<file path="config.mk">
export PLATFORM = ihp-sg13g2
export DESIGN_NAME = ext_signals_input_conditioner
export DESIGN_NICKNAME = d
export VERILOG_FILES = /design/src/rtl/ext_signals_input_conditioner.sv
export SDC_FILE = /design/constraint.sdc
export NUM_CORES = 1
export LEC_CHECK = 0
export BUFFER_PORTS_ARGS = -buffer_cell sg13g2_buf_2
export CAP_MARGIN = 5
export CORE_MARGIN = 18
export CORE_UTILIZATION = 39
export DETAILED_ROUTE_END_ITERATION = 10
export SLEW_MARGIN = 20
export SYNTH_ARGS = -nofsm -noshare
export SYNTH_HDL_FRONTEND = slang
export SYNTH_SLANG_ARGS = --single-unit
</file>
<file path="constraint.sdc">
create_clock -name Clock -period 18.95 [get_ports Clock]
set_clock_uncertainty 0.05 [all_clocks]
set_input_delay 3.79 -clock Clock [delete_from_list [all_inputs] [get_ports Clock]]
set_output_delay 3.79 -clock Clock [all_outputs]
set_load 0.01 [all_outputs]
</file>
<file path="src/rtl/ext_signals_input_conditioner.sv">
// Pad receive conditioning: per-pad synchroniser, glitch filter and edge detect,
// then per-pad routing of level or edge pulse onto the external input vector.
module ext_signals_input_conditioner #(
  parameter int N_PADS      = 10,
  parameter int N_VECTOR    = 32,
  parameter int SYNC_STAGES = 2,
  parameter int FILTER_LEN  = 4
) (
  input  logic                  Clock,
  input  logic                  Reset_N,
  input  logic [N_PADS-1:0]     IO_Block_Y,
  input  logic [8*N_PADS-1:0]   EXT_SelectInput,
  output logic [N_VECTOR-1:0]   EXT_InputsVectorSignals,
  output logic [N_PADS-1:0]     EXT_InputsFiltered
);

  localparam int CNT_W = $clog2(FILTER_LEN + 1);
  localparam logic [CNT_W-1:0] CNT_LAST = CNT_W'(FILTER_LEN - 1);

  logic [N_PADS-1:0]   r_sync [SYNC_STAGES];
  logic [CNT_W-1:0]    r_cnt  [N_PADS];
  logic [N_PADS-1:0]   r_filt;
  logic [N_PADS-1:0]   r_filt_d;
  logic [N_VECTOR-1:0] r_vec;
  logic [N_PADS-1:0]   r_filt_out;

  logic [N_PADS-1:0]   w_sync;
  logic [N_PADS-1:0]   w_rise;
  logic [N_PADS-1:0]   w_fall;
  logic [N_PADS-1:0]   w_contrib;
  logic [N_VECTOR-1:0] w_vec;

  assign w_sync = r_sync[SYNC_STAGES-1];
  assign w_rise = r_filt & ~r_filt_d;
  assign w_fall = ~r_filt & r_filt_d;

  // Synchroniser chain
  always_ff @(posedge Clock or negedge Reset_N) begin
    if (!Reset_N) begin
      for (int s = 0; s < SYNC_STAGES; s++) r_sync[s] <= '0;
    end else begin
      r_sync[0] <= IO_Block_Y;
      for (int s = 1; s < SYNC_STAGES; s++) r_sync[s] <= r_sync[s-1];
    end
  end

  // Glitch filter: a new level is accepted only after FILTER_LEN consecutive mismatches
  always_ff @(posedge Clock or negedge Reset_N) begin
    if (!Reset_N) begin
      for (int i = 0; i < N_PADS; i++) r_cnt[i] <= '0;
      r_filt   <= '0;
      r_filt_d <= '0;
    end else begin
      r_filt_d <= r_filt;
      for (int i = 0; i < N_PADS; i++) begin
        if (w_sync[i] == r_filt[i]) begin
          r_cnt[i] <= '0;
        end else if (r_cnt[i] == CNT_LAST) begin
          r_filt[i] <= w_sync[i];
          r_cnt[i]  <= '0;
        end else begin
          r_cnt[i] <= r_cnt[i] + CNT_W'(1);
        end
      end
    end
  end

  always_comb begin
    w_contrib = '0;
    for (int i = 0; i < N_PADS; i++) begin
      case (EXT_SelectInput[8*i+5 +: 2])
        2'b00:   w_contrib[i] = r_filt[i];
        2'b01:   w_contrib[i] = w_rise[i];
        2'b10:   w_contrib[i] = w_fall[i];
        default: w_contrib[i] = w_rise[i] | w_fall[i];
      endcase
      if (!EXT_SelectInput[8*i+7]) w_contrib[i] = 1'b0;
    end
  end

  // Routing: pads sharing a destination are OR-merged; out-of-range indices drop out
  always_comb begin
    w_vec = '0;
    for (int i = 0; i < N_PADS; i++) begin
      if (int'(EXT_SelectInput[8*i +: 5]) < N_VECTOR)
        w_vec[EXT_SelectInput[8*i +: 5]] = w_vec[EXT_SelectInput[8*i +: 5]] | w_contrib[i];
    end
  end

  // Output registers
  always_ff @(posedge Clock or negedge Reset_N) begin
    if (!Reset_N) begin
      r_vec      <= '0;
      r_filt_out <= '0;
    end else begin
      r_vec      <= w_vec;
      r_filt_out <= r_filt;
    end
  end

  assign EXT_InputsVectorSignals = r_vec;
  assign EXT_InputsFiltered      = r_filt_out;

endmodule

</file>
==> results.toml <==
[placement]
dpl.cell_count = 2732
io_buffers = 133
place.gp.congestion = 0.659
placement.cell_area_sq_um = 29500
place_ws_ns = 6.34
dp_hpwl_microns = 85300

[detailed_routing]
final_antenna_net_count = 0
vias = 21600
firstDrtPassIters = 7
metal3_length_microns = 47400
route.metal4.wl_microns = 12000
highest_layer = "Metal5"
wl_per_cell_microns = 36.6
viasPerCell = 7.82
detail_route.iter0.violations = 2309
wl_metal2_microns = 39500
wl_microns = 101000
drc_errors = 0

[grt]
grt_pass1_vias = 20400
antenna_found_initial = 0
grt_overflow = 0
grt_pass1_wl_microns = 147000
grt_start_max_net_pins = 17
grtUsageTotal = 0.125

[clocking]
ctsLongestPathBuffers = 2
cts_sinks = 102
clk_pin_slew_worst_paths_ns = 0.03
cts.hold.buffers_added = 0
htreeDepth = 4
cts_buffers = 17
cts_resized = 0
cts_setup_buffers = 0
worstSkewPairLatency_ns = 0.23
cts_root_buf = "buf_16"
tritoncts = "done"

[worst_setup_path]
crit_slowest_cell = "nand4_1"
cp_slowest_stage_delay_ns = 0.54
path_class = "input pin to register"
arrival_ns = 12.92
critPathCaptureType = "register"
cp-start-kind = "input pin"
worst_ep_required_time_ns = 19.01
path_max_fanout = 8
crit_top_cell = "buf_1"

[yosys]
synth_cells = 2818
synth_comb_area_leader = "simple AND/OR/NAND/NOR gates"
synth_warnings = 1
ys_seq_elements = 102
synth_compound_gate_area_share = 0.220
yosysSeqAreaShare = 0.159
synth_cell_types = 45
synth-simple-area-share = 0.446
synth_flop_cell = "dfrbpq_1"
syn_nets = 2910
synth_area_sq_um = 31400
avgSynthCellArea_sq_um = 11.1
synth-xor-area-share = 0.0139
synth.area.mux_share = 0.0215

[hold_path]
hp-class = "register to register"

[timing]
fmax_ghz = 0.0778
drv_slew = 0
slew_headroom = 0.743
worst_pin_slew_ns = 0.644
hold_ws_ns = 0.138
drv_fanout = 1
fin_crit_sh = 0.678
layout_min_cycle_time_ns = 12.85
final.setup.tns_ns = 0
grt_setup_unrepaired = "no"
setup_viol = 0
hold_violations = 0
setup_ws_ns = 6.10

[cells_and_area]
fin_nets = 2843
final_common_cell = "nor2_1"
diodes = 0
mostFrequentLayoutCells = "nor2_1 (432), nand2_1 (346), a21oi_1 (197)"
stdcell_count = 2759
fill_cells = 5454
design_area_sq_um = 30400
drive_gt1_frac = 0.0732
syn_to_final_growth_pct = -3.35

[die]
pin_count = 134
design.core.area_sq_um = 79200
rows = 74
die_y_microns = 320
taps = 0
die_w_microns = 320
die-area_sq_um = 102000
initial_utilization = 0.397

[job]
maxCapViolCount = 0

[power_and_ir_drop]
irDropWorstVdd_uv = 969
p_per_area_nw_per_um2 = 29.4
p_leak_nw = 3110

[run_status]
status = "complete, but fails checks"
violations = "max-fanout violations"
-- where the power goes --
part / internal [mW] / total [mW] / switching, mW
Sequential: 0.356 / 0.379 / 0.0226
Clock: 0.131 / 0.202 / 0.0687
Combinational: 0.103 / 0.312 / 0.209
Total: 0.590 / 0.893 / 0.300
-- worst max-delay path: cells and delay by family --
kind / cells / cell delay [ns]
buffers and inverters: 8 / 1.50
AOI/OAI and AO/OA: 11 / 2.26
muxes: 2 / 0.33
and+or+nand+nor: 16 / 5.04
-- cell type report --
cell class              instances  area (sq um)  area share
clock buffers                  17           771      0.0254
clock inverters                10          54.4     0.00179
inverters                      57           318      0.0105
multi-input cells            2307         22100       0.726
flip-flops and latches        102          5000       0.165
repair buffers                266          2170      0.0715
-- final timing paths --
path,from,to,slack [ns],depth (start not counted)
min in group asynchronous,Reset_N,EXT_InputsVectorSignals[31],3.71,1
hold reg to reg,r_sync[13],w_sync[3],0.14,0
max in group asynchronous,Reset_N,EXT_InputsFiltered[3],13.55,8
hold / removal,r_sync[13],w_sync[3],0.14,0
setup reg to reg,EXT_InputsFiltered[0],EXT_InputsVectorSignals[18],9.53,36
setup / recovery,EXT_SelectInput[5],EXT_InputsVectorSignals[18],6.10,37
-- per-stage QoR --
step,power (mW),utilization
after detailed placement,0.682,0.373
final,0.893,0.383
after global placement,0.681,0.373
after global routing,0.932,0.383
after CTS,0.887,0.383
after floorplan,0.632,-
-- synthesized netlist by cell type, types with 3 or more instances --
master,instances,area share
nor3_2,9,0.0047
nand2b_1,72,0.021
a22oi_1,112,0.039
or2_1,50,0.014
a21oi_2,10,0.0046
nor2_1,432,0.10
nor3_1,130,0.038
a21oi_1,197,0.057
mux2_1,33,0.019
and3_1,32,0.013
and2_1,92,0.027
buf_1,168,0.039
nand3b_1,21,0.0085
nand2_2,5,0.0017
xnor2_1,27,0.012
or4_1,21,0.0097
a221oi_1,95,0.044
nand3_1,112,0.032
buf_2,47,0.014
nor2b_1,77,0.022
xor2_1,3,0.0014
nand2_1,346,0.080
nor4_1,41,0.014
or3_1,22,0.0089
nand4_1,71,0.025
nor4_2,12,0.0083
a21o_1,60,0.024
o21ai_1,180,0.052
buf_8,39,0.029
dfrbpq_1,102,0.16
nor2_2,5,0.0017
and4_1,29,0.013
inv_1,55,0.0095
buf_4,95,0.044
-- routing by layer --
layer | GRT usage | vias to the layer above
Metal5 | 0.00541 | -
Metal4 | 0.0149 | 170
Metal3 | 0.216 | 1688
Metal2 | 0.270 | 9992
Metal1 | - | 9738
-- kinds of logic after synthesis --
kind of cell              Yosys count
and+or+nand+nor                  1588
DFF                               102
xor gates and xnor gates           30
AOI/OAI and AO/OA                 654
muxes                              35
buffers and inverters             409
-- flip-flops by register name (all words and copies together), names as in the netlist --
signal                   count
r_filt                      10
EXT_InputsVectorSignals     32
w_sync                      10
r_cnt                       30
EXT_InputsFiltered          10
r_sync                      10
Note: power is estimated with default switching activity, not from simulation.
